File: src/rtl/multicast_hub.sv
`default_nettype none
// ============================================================================
//  Module      : multicast_hub
//  Description : NUM_CH operand FIFOs that fire together as one operand set
//                into a per-beat subset of NUM_COL PE columns.
//  Revision    : 1.0 - initial release
// ============================================================================
module multicast_hub #(
    parameter int DATA_WIDTH = 16,
    parameter int NUM_CH     = 3,
    parameter int NUM_COL    = 4,
    parameter int FIFO_DEPTH = 4
) (
    input  logic                             clk,
    input  logic                             rstn,
    input  logic                             flush,
    input  logic [NUM_CH-1:0]                ch_en,
    input  logic [NUM_CH-1:0]                in_valid,
    output logic [NUM_CH-1:0]                in_ready,
    input  logic [NUM_CH*2*DATA_WIDTH-1:0]   in_data,
    input  logic [NUM_CH*NUM_COL-1:0]        in_mask,
    input  logic [NUM_COL-1:0]               pe_ready,
    output logic [NUM_COL-1:0]               pe_en,
    output logic [NUM_CH*2*DATA_WIDTH-1:0]   pe_data,
    output logic [NUM_CH-1:0]                fifo_empty,
    output logic [NUM_CH-1:0]                fifo_full,
    output logic                             busy,
    output logic                             err
);

    localparam int c_CH_W  = 2 * DATA_WIDTH;
    localparam int c_ENT_W = NUM_COL + c_CH_W;
    localparam int c_AW    = (FIFO_DEPTH > 1) ? $clog2(FIFO_DEPTH) : 1;
    localparam logic [c_AW-1:0] c_PTR_ONE = 1;
    localparam logic [c_AW:0]   c_CNT_ONE = 1;
    localparam logic [c_AW:0]   c_CNT_FULL = (c_AW+1)'(FIFO_DEPTH);

    logic [NUM_COL-1:0]         w_head_mask [NUM_CH];
    logic [c_CH_W-1:0]          w_head_data [NUM_CH];
    logic [NUM_CH-1:0]          w_empty;
    logic [NUM_CH-1:0]          w_full;
    logic                       w_all;
    logic                       w_fire;
    logic                       w_drop;
    logic                       w_pop_en;
    logic [NUM_COL-1:0]         w_target;
    logic [NUM_CH*c_CH_W-1:0]   w_set;

    logic [NUM_COL-1:0]         r_pe_en;
    logic [NUM_CH*c_CH_W-1:0]   r_pe_data;
    logic                       r_err;

    assign w_pop_en = w_fire | w_drop;

    generate
        for (genvar c = 0; c < NUM_CH; c++) begin : g_ch
            logic [c_ENT_W-1:0] r_mem [FIFO_DEPTH];
            logic [c_AW-1:0]    r_wptr;
            logic [c_AW-1:0]    r_rptr;
            logic [c_AW:0]      r_cnt;
            logic               w_push;
            logic               w_pop;

            // Beats arriving during flush are accepted on the bus but discarded.
            assign w_push = in_valid[c] & in_ready[c] & ~flush;
            assign w_pop  = w_pop_en & ch_en[c] & ~flush;

            always_ff @(posedge clk) begin
                if (w_push)
                    r_mem[r_wptr] <= {in_mask[c*NUM_COL +: NUM_COL], in_data[c*c_CH_W +: c_CH_W]};
            end

            always_ff @(posedge clk or negedge rstn) begin
                if (!rstn) begin
                    r_wptr <= '0;
                    r_rptr <= '0;
                    r_cnt  <= '0;
                end else if (flush) begin
                    r_wptr <= '0;
                    r_rptr <= '0;
                    r_cnt  <= '0;
                end else begin
                    if (w_push)
                        r_wptr <= r_wptr + c_PTR_ONE;
                    if (w_pop)
                        r_rptr <= r_rptr + c_PTR_ONE;
                    case ({w_push, w_pop})
                        2'b10:   r_cnt <= r_cnt + c_CNT_ONE;
                        2'b01:   r_cnt <= r_cnt - c_CNT_ONE;
                        default: r_cnt <= r_cnt;
                    endcase
                end
            end

            assign w_empty[c]     = (r_cnt == '0);
            assign w_full[c]      = (r_cnt == c_CNT_FULL);
            assign in_ready[c]    = rstn & ~w_full[c];
            assign w_head_mask[c] = r_mem[r_rptr][c_ENT_W-1 -: NUM_COL];
            assign w_head_data[c] = r_mem[r_rptr][c_CH_W-1:0];
        end
    endgenerate

    always_comb begin
        w_all    = |ch_en;
        w_target = '1;
        w_set    = '0;
        for (int c = 0; c < NUM_CH; c++) begin
            if (ch_en[c]) begin
                if (w_empty[c])
                    w_all = 1'b0;
                w_target = w_target & w_head_mask[c];
                w_set[c*c_CH_W +: c_CH_W] = w_head_data[c];
            end
        end
        // Only targeted columns must be ready; the rest are ignored.
        w_fire = w_all & (|w_target) & ~(|(w_target & ~pe_ready));
        w_drop = w_all & ~(|w_target);
    end

    always_ff @(posedge clk or negedge rstn) begin
        if (!rstn) begin
            r_pe_en   <= '0;
            r_pe_data <= '0;
            r_err     <= 1'b0;
        end else if (flush) begin
            r_pe_en   <= '0;
            r_pe_data <= '0;
            r_err     <= 1'b0;
        end else begin
            r_pe_en <= w_fire ? w_target : '0;
            if (w_fire)
                r_pe_data <= w_set;
            if (w_drop)
                r_err <= 1'b1;
        end
    end

    assign pe_en      = r_pe_en;
    assign pe_data    = r_pe_data;
    assign err        = r_err;
    assign fifo_empty = w_empty;
    assign fifo_full  = w_full;
    assign busy       = ~(&w_empty) | (|r_pe_en);

endmodule
`default_nettype wire

File: config.mk
export PLATFORM = ihp-sg13g2
export DESIGN_NAME = multicast_hub
export DESIGN_NICKNAME = d
export VERILOG_FILES = /design/src/rtl/multicast_hub.sv
export SDC_FILE = /design/constraint.sdc
export NUM_CORES = 1
export LEC_CHECK = 0
export BUFFER_PORTS_ARGS = -buffer_cell sg13g2_buf_2
export CAP_MARGIN = 20
export CORE_ASPECT_RATIO = 1.25
export CORE_UTILIZATION = 64
export CTS_BUF_LIST = sg13g2_buf_2 sg13g2_buf_4 sg13g2_buf_8
export CTS_CLUSTER_DIAMETER = 40
export DETAILED_ROUTE_END_ITERATION = 8
export PLACE_DENSITY = 0.89
export SYNTH_ARGS = -nofsm -noshare
export SYNTH_HDL_FRONTEND = slang
export SYNTH_SLANG_ARGS = --single-unit
File: constraint.sdc
create_clock -name clk -period 3.3 [get_ports clk]
set_input_delay 0.165 -clock clk [delete_from_list [all_inputs] [get_ports clk]]
set_output_delay 0.165 -clock clk [all_outputs]
set_load 0.01 [all_outputs]
# Word level (Yosys, flattened, before mapping)
# Memory sizes are Yosys's and may differ from the RTL's.
# Cells that the tools add are included.
dict set report word_totals {
  regBits 122
  ramBits 432
  input_bits 121
  output_inout_bits 111
  mem_count 3
}
# memory depth word_bits read_ports rd_ports_with_merged_regs write_ports line
set memory_table {}
lappend memory_table {{g_ch[0].r_mem} 4 36 1 0 1 57} ;# logic [c_ENT_W-1:0] r_mem [FIFO_DEPTH];
lappend memory_table {{g_ch[1].r_mem} 4 36 1 0 1 57}
lappend memory_table {{g_ch[2].r_mem} 4 36 1 0 1 57}
dict set report op_classes {
  addsub 12
  n_eq_ne 9
  n_mux 42
  n_bitwise 31
  n_reduce_logical 19
}
# operator count
set op_table {}
lappend op_table {{two-way mux 96 bit} 2}
lappend op_table {{two-way mux 32 bit} 3}
lappend op_table {{two-way mux 2 bit} 12}
lappend op_table {{two-way mux 4 bit} 5}
lappend op_table {{bitwise AND 1 bit} 18}
lappend op_table {{one-hot mux 3 bit (2 select lines)} 3}
lappend op_table {{nonzero test 2 bit} 8}
lappend op_table {{two-way mux 1 bit} 14}
lappend op_table {{adder 2 x 1 -> 2 bit, second input constant} 6}
lappend op_table {{bitwise AND 4 bit} 3}
lappend op_table {{OR reduction 4 bit} 3}
lappend op_table {{adder 3 x 1 -> 3 bit, second input constant} 3}
lappend op_table {{equality test 3 bit, second input constant} 3}
lappend op_table {{zero test 3 bit} 3}
lappend op_table {{two-way mux 3 bit} 3}
lappend op_table {{nonzero test 3 bit} 3}
lappend op_table {{subtractor 3 x 1 -> 3 bit, second input constant} 3}
lappend op_table {{NOT 1 bit} 7}
lappend op_table {{equality test 2 x 1 -> 1 bit, second input constant} 3}
lappend op_table {{equality test 2 bit, second input constant} 3}
lappend op_table {{NOT 4 bit} 1}
lappend op_table {{AND reduction 3 bit} 1}
lappend op_table {{OR reduction 3 bit} 1}
lappend op_table {{bitwise OR 1 bit} 2}

# Depth between registers and ports, before layout
# Gate-level depths: netlist of run 1.
# An unclocked memory read counts as a cell.
dict set report logic_depth {
  depth_word 16
  depth_mapped 14
  mapped_depth_nobuf 8
}

# Least setup slack after synthesis of run 1
# Ideal clock, no wire load.
dict set report synth_timing {
  path_type {flip-flop to flip-flop}
  from {register g_ch[2].r_rptr[0]}
  to {register r_pe_data[38], in the netlist pe_data[38]}
  setup_time_ps 119
  t_arrival_ps 1432
  slack_ps 1749
  stages_incl_launch_ff 15
  n_path_buf 6
  cell_sequence {dfrbpq_1 buf_4 buf_8 mux2_1 nor2_1 nor3_1 a21oi_1 buf_4 and3_1 a21oi_2 buf_8 buf_16 buf_16 and2_1 a21o_1}
}
dict set report synth_between {
  elab_chain_cells 8
  elab_cells_between_ends 10
  cone_classes {mux (1); bitwise (5); reduce/logical (3); memory (1)}
}
# element line
set synth_lines {}
lappend synth_lines {{start, declared} 59} ;# logic [c_AW-1:0] r_rptr;
lappend synth_lines {{start signal, assigned} 86} ;# r_rptr <= r_rptr + c_PTR_ONE;
lappend synth_lines {{memory (4 x 36 bit) (*)} --}
lappend synth_lines {{bitwise AND 4 bit (*)} 111} ;# w_target = w_target & w_head_mask[c];
lappend synth_lines {{two-way mux 4 bit (*)} 108} ;# if (ch_en[c]) begin
lappend synth_lines {{bitwise AND 4 bit} 116} ;# w_fire = w_all & (|w_target) & ~(|(w_target & ~pe_ready));
lappend synth_lines {{OR reduction 4 bit} 116}
lappend synth_lines {{NOT 1 bit} 116}
lappend synth_lines {{bitwise AND 1 bit (*)} 116}
lappend synth_lines {{nonzero test 2 bit (no line) (*)} --}
lappend synth_lines {{end signal, assigned} 132} ;# r_pe_data <= w_set;
lappend synth_lines {{end, declared} 50} ;# logic [NUM_CH*c_CH_W-1:0] r_pe_data;
# Every way passes the cells marked *; elsewhere a longest branch is shown, timed or not.
# A chain may end at the register's enable or synchronous reset.

# Worst setup path in the final report of run 1
dict set report layout_timing {
  from {register g_ch[2].r_rptr[0]}
  to {register r_pe_data[92], in the netlist pe_data[92]}
}
dict set report layout_between {
  elab_chain_cells 8
  elab_cells_between_ends 13
  cone_classes {mux (4); bitwise (5); reduce/logical (3); memory (1)}
}
# element line
set layout_lines {}
lappend layout_lines {{memory (4 x 36 bit) (*)} --}
lappend layout_lines {{bitwise AND 4 bit} 111}
lappend layout_lines {{two-way mux 4 bit} 108}
lappend layout_lines {{bitwise AND 4 bit} 116}
lappend layout_lines {{OR reduction 4 bit} 116}
lappend layout_lines {{NOT 1 bit} 116}
lappend layout_lines {{bitwise AND 1 bit} 116}
lappend layout_lines {{nonzero test 2 bit (no line)} --}
# Every way passes the cells marked *; elsewhere a longest branch is shown, timed or not. The select of a mux whose other input is x is not followed.

==> impl_metrics.ini, run 1 <==
[run_status]
violations = fanout limit
outcome = finished, violations left

[timing]
fin_crit_sh = 0.820
fin_worst_skew_ps = 12.1
fin_crit_ps = 2710
fmax_ghz = 0.370
tightest_slew_ps = 888
maxSlewViolCount = 0
relSlewSlack = 0.646
setup_violations = 0
worst_slack_ps = 594
finalHoldViolations = 0
tns_ps = 0
rsz0062_at_grt = no
fanout_violations = 1

[placement]
placed_area_sq_um = 49200
io_buffers = 231
dp_hpwl_um = 60200
dp_slack_ps = 666
gp_congestion = 0.514

[route]
wl_per_cell_um = 33.3
wl_um = 86100
vias_per_cell = 6.07
routed-wl-metal4_um = 1850
drc = 0
drtIter0Drc = 941
num_vias = 15700
wl_metal2_um = 50400
dr_wl_metal3_um = 33800
first_pass_iters = 5
ant_nets = 0

[cells_and_area]
drive_above_1_share = 0.156
n_antenna_cell = 0
areaGrowthSynthToFinish_pct = 21.7
final_core_util = 0.791
postLayoutCellArea_sq_um = 54200
final_common_cell = dfrbpq_1
final_cell_mix = 554 x dfrbpq_1, 462 x mux2_1, 432 x tiehi, 236 x buf_2, 148 x buf_1
final_nets = 2640

[power_and_ir_drop]
pwr-share-seq = 0.608
swShare = 0.186
p_clk_frac = 0.266
intPower_mw = 15.1
comb_power_share = 0.126
ir_worst_vdd_uv = 4120
powerDensity_nw_per_um2 = 342
p_sw_mw = 3.46
power.leakage_nw = 1340

[setup_path]
crit_type = reg -> reg
crit_fanout = 8
slowest_delay_ps = 560
startpoint_type = flop
critPathBufInv = 3
endpoint_kind = flop
worstPathRequired_ps = 3530
cp_top_family = simple AND/OR/NAND/NOR gates
reg2reg_slack_ps = 590
crit_arrival_ps = 2940
critical_path.slowest_cell = nor2_1
path_cells = buf_1 > mux2_1 > nor2_1 > nor3_1 > a22oi_1 > nand3_1 > nor2_1 > buf_1 > a22oi_1 > inv_1

[synth]
syn-mean-instance-area_sq_um = 27.4
ys_types = 33
yosysSeqAreaShare = 0.609
synth_seq_cells = 554
ys_warn_count = 1
synth_cells = 1623
netlist_area_sq_um = 44500

[clocking]
path_clk_slew_ps = 30
ctsResizeCount = 0
clockBufferDepth = 3
numCtsBuffers = 109
root_buffer = buf_8
clk_latency_ps = 360
cts_tree = done
cts_max_level = 4
cts_sinks = 554

[global_route]
grt_usage = 0.120
grt_first_pass_wirelength_um = 126000
antenna_found_initial = 0
grt_max_degree = 17
grt_pass1_vias = 16600
overflow = 0

[floorplan]
core_sq_um = 68500
num_tap_cells = 0
ios = 232
die_x_um = 271
initial_core_util = 0.651
rows = 77
die_area_sq_um = 89400
die_h_um = 330

[worst_hold_path]
hold_path.class = in -> reg

[run]
cap_viol_max_count = 0
## sequential cells by signal, summed over array words and instances (netlist names)
| name | flops |
|---|---|
| g_ch.r_rptr | 6 |
| pe_data | 96 |
| pe_en | 4 |
| g_ch.r_wptr | 6 |
| g_ch.r_cnt | 9 |
| g_ch.r_mem | 432 |
| err | 1 |
## worst register-to-register path: stages (launching register included)
cell,delay (ps)
dfrbpq_1,270
buf_1,230
mux2_1,210
nor2_1,100
nor3_1,70
a22oi_1,250
nand3_1,410
nor2_1,560
buf_1,310
a22oi_1,130
inv_1,50
## path summary, 6_finish.rpt
| path | to | cells past startpoint | start |
|---|---|---|---|
| hold / removal | g_ch[0].r_mem[1][33]$_DFFE_PP_ | 2 | in_mask[1] |
| hold reg to reg | g_ch[1].r_mem[1][0]$_DFFE_PP_ | 1 | g_ch[1].r_mem[1][0]$_DFFE_PP_ |
| setup / recovery | pe_data[92]$_DFFE_PN0P_ | 10 | g_ch[2].r_rptr[0]$_DFFE_PN0P_ |
| max in group asynchronous | pe_data[51]$_DFFE_PN0P_ | 6 | rstn |
| min in group asynchronous | pe_data[10]$_DFFE_PN0P_ | 1 | rstn |
| setup reg to reg | pe_data[92]$_DFFE_PN0P_ | 10 | g_ch[2].r_rptr[0]$_DFFE_PN0P_ |
## cells by family after synthesis
family,synth area share
compound gates,0.0314
xor+xnor,0.00489
buf+inv,0.0424
flops,0.609
mux,0.270
other cells,0.000163
simple gates,0.0413
## power groups by stage
stage	sequential (mW)	combinational (mW)	clock, mW
3_3_place_gp	11.3	2.12	0
6_report	11.3	2.34	4.94
4_1_cts	11.3	2.26	4.91
5_1_grt	11.4	2.50	5.21
3_5_place_dp	11.3	2.19	0
2_1_floorplan	11.1	1.76	0
## area by class of cell
class                   instances  area, sq um
flip-flops and latches        554        27100
multi-input cells             900        15500
fillers                      2271        14300
repair buffers                477         4730
tie cells                     432         3140
clock buffers                 127         3000
clock inverters                50          435
inverters                      45          245
## synthesized netlist by cell type
cell,instances,area (sq um)
dfrbpq_1,554,27100
mux2_1,462,8380
mux4_1,96,3660
and2_1,68,617
a21o_1,67,851
buf_2,49,445
nor2_1,49,356
inv_1,45,245
a22oi_1,34,369
buf_1,26,189
nand2_1,26,189
buf_4,23,334
buf_8,21,495
nor3_1,13,118
nand3_1,12,109
a21oi_1,11,99.8
nor4_1,11,120
xor2_1,9,131
nand4_1,8,87.1
o21ai_1,7,63.5
xnor2_1,6,87.1
and3_1,4,50.8
buf_16,4,181
or4_1,4,58.1
nand2b_1,3,27.2
or2_1,3,27.2
nor2b_1,2,18.1
a21oi_2,1,14.5
and4_1,1,14.5
nand2_2,1,10.9
nor3_2,1,16.3
nor4_2,1,21.8
tiehi,1,7.26
## per-layer routing
metal,up-vias,part of all wire,GRT usage
Metal1,7857,-,-
Metal5,-,0.000070,0
Metal2,7528,0.59,0.320
Metal4,2,0.022,0.00158
Metal3,311,0.39,0.174
## metrics by stage
step | hold slack (ps) | power [mW] | cells
after floorplan | 262 | 12.9 | 2054
after global placement | 303 | 13.4 | 2315
after detailed placement | 309 | 13.5 | 2315
after CTS | 0.0686 | 18.4 | 2541
after global routing | -4.27 | 19.1 | 2585
final | 31.1 | 18.5 | 2585
## timing repair
action	CTS	global route
hold buffers	49	44
hold endpoints to repair	133	91
setup buffers	0	0
(Power assumes the default switching activity.)
==> run 2, diff against run 1 <==
- ABC_AREA: unset -> 1
- CORE_UTILIZATION: 64 -> 60
- PLACE_DENSITY: 0.89 -> 0.84
- clock period: 3.3 -> 2.6 ns (I/O delays scaled with it)
==> impl_metrics.ini, run 2 <==
[run]
cap_viol_max_count = 0

[cells_and_area]
postLayoutCellArea_sq_um = 53800
num-fill-cells = 2995
seqCellArea_sq_um = 27100
multi_input_area_sq_um = 13800
final_cell_mix = 606 x nand2_1, 554 x dfrbpq_1, 511 x o21ai_1, 432 x tiehi, 245 x buf_2
areaGrowthSynthToFinish_pct = 21.5
final_common_cell = nand2_1
n_antenna_cell = 0
drive_above_1_share = 0.147
layout.cells.non_filler = 3489
largest_register = g_ch.r_mem
largest_reg_flops = 432
final_core_util = 0.744
final_nets = 3544

[clocking]
clockBufferDepth = 3
cts_sinks = 554
path_clk_slew_ps = 30
clk_latency_ps = 360
root_buffer = buf_8
cts_max_level = 4
cts_tree = done
numCtsBuffers = 107

[route]
dr_wl_metal3_um = 36100
ant_nets = 0
wl_metal2_um = 49400
drc = 0
drtIter0Drc = 1461
wl_per_cell_um = 25.7
wl_um = 89800
vias_per_cell = 5.86
num_vias = 20400
routed-wl-metal4_um = 4330
first_pass_iters = 5

[setup_path]
crit_type = reg -> reg
startpoint_type = flop
crit_arrival_ps = 2490
worstPathRequired_ps = 2820
endpoint_kind = flop
reg2reg_slack_ps = 320
crit_fanout = 8

[placement]
dp_slack_ps = 309
gp_congestion = 0.513
io_buffers = 231
placed_area_sq_um = 49300
dp_cells = 3248
dp_hpwl_um = 67300

[timing]
fin_crit_ps = 2280
fmax_ghz = 0.439
relSlewSlack = 0.825
fin_worst_skew_ps = 10.6
tightest_slew_ps = 440
fin_crit_sh = 0.876
rsz0062_at_grt = no
finalHoldViolations = 0
maxSlewViolCount = 0
fanout_violations = 1
tns_ps = 0
setup_violations = 0
worst_slack_ps = 323
whs_ps = 35.6

[global_route]
grt_max_degree = 17
grt_pass1_vias = 20400
grt_first_pass_wirelength_um = 139000
grt_usage = 0.122
antenna_found_initial = 0
overflow = 0

[power_and_ir_drop]
powerDensity_nw_per_um2 = 428
total_power_mw = 23.1
ir_worst_vdd_uv = 9730
power.leakage_nw = 1530

[synth]
ys.flop_type = dfrbpq_1
synth_area_leaders = dfrbpq_1 61%, o21ai_1 10%, nand2_1 9.9%
synth_area_leader_cell = dfrbpq_1
syn-mean-instance-area_sq_um = 17.6
yosysSeqAreaShare = 0.613
synth_cells = 2513
netlist_top_cells_count = 606 x nand2_1, 554 x dfrbpq_1, 511 x o21ai_1, 206 x inv_1, 191 x a22oi_1
netlist_area_sq_um = 44300
synth_seq_cells = 554
ys_warn_count = 1
synth_most_common_cell = nand2_1
ys_types = 32
synth_top_area_frac = 0.613

[floorplan]
rows = 79
core_sq_um = 72400
num_tap_cells = 0
initial_core_util = 0.612
die_x_um = 278
ios = 232
die_area_sq_um = 94200
die_h_um = 339

[worst_hold_path]
hold_path.class = in -> reg

[run_status]
violations = fanout limit
outcome = finished, violations left
-- run 2: changes by cell type in the layout (fill, tap and decap cells not counted), sizes merged, moves of 11 or more --
cell	change
a21o	-33
a21oi	+36
a22oi	+157
and2	-68
buf	+111
dlygate4sd3	-30
inv	+167
mux2	-461
mux4	-96
nand2	+619
nand3	+23
nor2b	+13
nor4	-11
o21ai	+504
-- run 2: worst max-delay path, cell delays in order, from the launching register on --
cell and delay, ps:
dfrbpq_1 210, buf_1 200, nor2_2 140, nand2_1 70, nand4_1 220, nand3_1 100, nand2_1 60, nor2_1 80
nand2_2 80, inv_2 40, nand2_1 200, nor2_2 340, buf_1 250, nand2_1 100, o21ai_1 60
-- run 2: metal layers --
layer | share of wire | vias up | track usage
Metal5 | 0.00014 | - | 0
Metal4 | 0.048 | 8 | 0.00560
Metal2 | 0.55 | 9474 | 0.320
Metal3 | 0.40 | 665 | 0.177
Metal1 | - | 10300 | -
-- run 2: kinds of logic (layout without fill, tap and decap cells) --
family	after synthesis	after routing	share of synthesized area
buf+inv	402	947	0.0763
flops	554	554	0.613
xor+xnor	4	4	0.00131
mux	1	1	0.000410
other cells	1	432	0.000164
compound gates	786	786	0.175
simple gates	765	765	0.134
-- run 2: cell type report --
class | instances | share of cell area
timing repair buffer | 553 | 0.0943
clock buffer | 132 | 0.0578
multi-input combinational | 1556 | 0.256
tie | 432 | 0.0582
inverter | 219 | 0.0235
sequential | 554 | 0.504
clock inverter | 43 | 0.00617
-- run 2: where the power goes --
group          switching, mW  internal (mW)
registers              0.591           13.7
clock network           2.47           3.81
logic                   1.55          0.965
total                   4.60           18.4
-- run 2: path summary, 6_finish.rpt --
check / from / endpoint / cells after the start
max: g_ch[0].r_rptr[1]$_DFFE_PN0P_ / pe_data[47]$_DFFE_PN0P_ / 14
min: in_data[38] / g_ch[1].r_mem[0][6]$_DFFE_PP_ / 3
max reg2reg: g_ch[0].r_rptr[1]$_DFFE_PN0P_ / pe_data[47]$_DFFE_PN0P_ / 14
min reg2reg: g_ch[0].r_mem[0][7]$_DFFE_PP_ / g_ch[0].r_mem[0][7]$_DFFE_PP_ / 2
max in group asynchronous: rstn / pe_data[25]$_DFFE_PN0P_ / 7
min in group asynchronous: rstn / pe_data[67]$_DFFE_PN0P_ / 2
-- run 2: what timing repair did --
| action | CTS | global route |
|---|---|---|
| hold buffers | 56 | 7 |
| resized for setup | 0 | 0 |
| endpoints found under the hold margin | 156 | 10 |
| setup buffers | 0 | 3 |
| endpoints found under the setup margin | 0 | 1 |
==> run 3, diff against run 2 <==
- RECOVER_POWER: unset -> 50
- REMOVE_ABC_BUFFERS: unset -> 1
==> impl_metrics.ini, run 3 (synthesis gave the netlist of run 2 again) <==
[run_status]
outcome = finished, violations left
violations = fanout limit

[setup_path]
worstPathRequired_ps = 2820
critical_path.slowest_cell = dlygate4sd3_1
critPathBufInv = 6
crit_type = in -> reg
crit_fanout = 8
endpoint_kind = flop
crit_arrival_ps = 2590
path_common_cell = buf_1
startpoint_type = input port
cp_top_family = buffers and inverters
slowest_delay_ps = 350
path_cells = dlygate4sd3_1 > buf_1 > inv_1 > nor2_1 > nand2_1 > nor3_1 > nand2_1 > buf_1 > buf_1 > buf_1 > o21ai_1

[cells_and_area]
final_cell_mix = 606 x nand2_1, 554 x dfrbpq_1, 511 x o21ai_1, 432 x tiehi, 370 x buf_1
largest_register = g_ch.r_mem
areaGrowthSynthToFinish_pct = 20.9
largest_reg_flops = 432
postLayoutCellArea_sq_um = 53600
n_antenna_cell = 0
final_nets = 3552
final_common_cell = nand2_1
drive_above_1_share = 0.110
num-fill-cells = 3132

[power_and_ir_drop]
ir_worst_vdd_uv = 11400
total_power_mw = 22.9
power.leakage_nw = 1520
powerDensity_nw_per_um2 = 427

[timing]
fin_crit_sh = 0.909
fmax_ghz = 0.423
relSlewSlack = 0.838
tightest_slew_ps = 407
finalHoldViolations = 0
fin_worst_skew_ps = 10.7
maxSlewViolCount = 0
fin_crit_ps = 2360
setup_violations = 0
fanout_violations = 1
rsz0062_at_grt = no
tns_ps = 0
whs_ps = 28.0

[clocking]
ctsResizeCount = 0
cts_max_level = 4
root_buffer = buf_8
clockBufferDepth = 3
cts_setup_buffers = 0
clk_latency_ps = 360
numCtsBuffers = 110
path_clk_slew_ps = 30
cts_sinks = 554
cts_tree = done
cts_hold_buf = 58

[route]
num_vias = 20500
ant_nets = 0
vias_per_cell = 5.87
drtIter0Drc = 1406
first_pass_iters = 5
drc = 0
wl_um = 89500
wl_per_cell_um = 25.6

[global_route]
grt_usage = 0.122
overflow = 0
busiest_layer = Metal2
grt_first_pass_wirelength_um = 139000
metal2_usage = 0.321
grtUsagemetal3 = 0.174
antenna_found_initial = 0
grt_max_degree = 17
grt_pass1_vias = 20300
use_metal4 = 0.00506

[floorplan]
num_tap_cells = 0
ios = 232
die_h_um = 339
die_area_sq_um = 94200
initial_core_util = 0.612
core_sq_um = 72400
rows = 79
die_x_um = 278

[run]
cap_viol_max_count = 0

[placement]
io_buffers = 231
gp_congestion = 0.516
dp_hpwl_um = 67600
placed_area_sq_um = 49400

[worst_hold_path]
hold_path.class = in -> reg
## run 3: per-layer routing
layer,wire [um],up-vias,share of wire
Metal5,57,-,0.00064
Metal4,4630,6,0.052
Metal3,35600,680,0.40
Metal2,49200,9479,0.55
Metal1,-,10300,-
## run 3: path summary, 6_finish.rpt
kind	from	endpoint	slack [ps]	cells after the start
worst max-delay path	rstn	g_ch[1].r_mem[3][19]$_DFFE_PP_	240	11
worst min-delay path	in_mask[3]	g_ch[0].r_mem[3][35]$_DFFE_PP_	30	3
worst max register to register	g_ch[2].r_rptr[1]$_DFFE_PN0P_	pe_data[32]$_DFFE_PN0P_	320	16
worst min register to register	g_ch[2].r_mem[1][9]$_DFFE_PP_	g_ch[2].r_mem[1][9]$_DFFE_PP_	290	2
max in group asynchronous	rstn	pe_data[14]$_DFFE_PN0P_	780	7
min in group asynchronous	rstn	pe_data[70]$_DFFE_PN0P_	540	2
## run 3: worst reg2reg max path: cells and delay by family, from the launching register on
kind | cells | stage delay (ps)
compound gates | 2 | 170
buf+inv | 4 | 600
flops | 1 | 250
simple gates | 10 | 1110
## run 3: final cells by class
type	instances	area (sq um)	area share
Sequential cell	554	27100	0.507
Multi-Input combinational cell	1556	13800	0.257
Timing Repair Buffer	558	4880	0.0910
Tie cell	432	3140	0.0585
Clock buffer	126	2970	0.0555
Inverter	219	1270	0.0236
Clock inverter	45	396	0.00739
## run 3: through the flow
step	util	instances	worst slack, ps
final	0.740	3490	236
after detailed placement	0.682	3255	359
after floorplan	-	2761	-474
after global routing	0.740	3490	107
after CTS	0.741	3484	359
after global placement	0.682	3255	477
## run 3: where the power goes
| group | internal [mW] | switching [mW] | total [mW] |
|---|---|---|---|
| registers | 13.7 | 0.592 | 14.3 |
| logic | 0.932 | 1.54 | 2.47 |
| clock network | 3.67 | 2.47 | 6.14 |
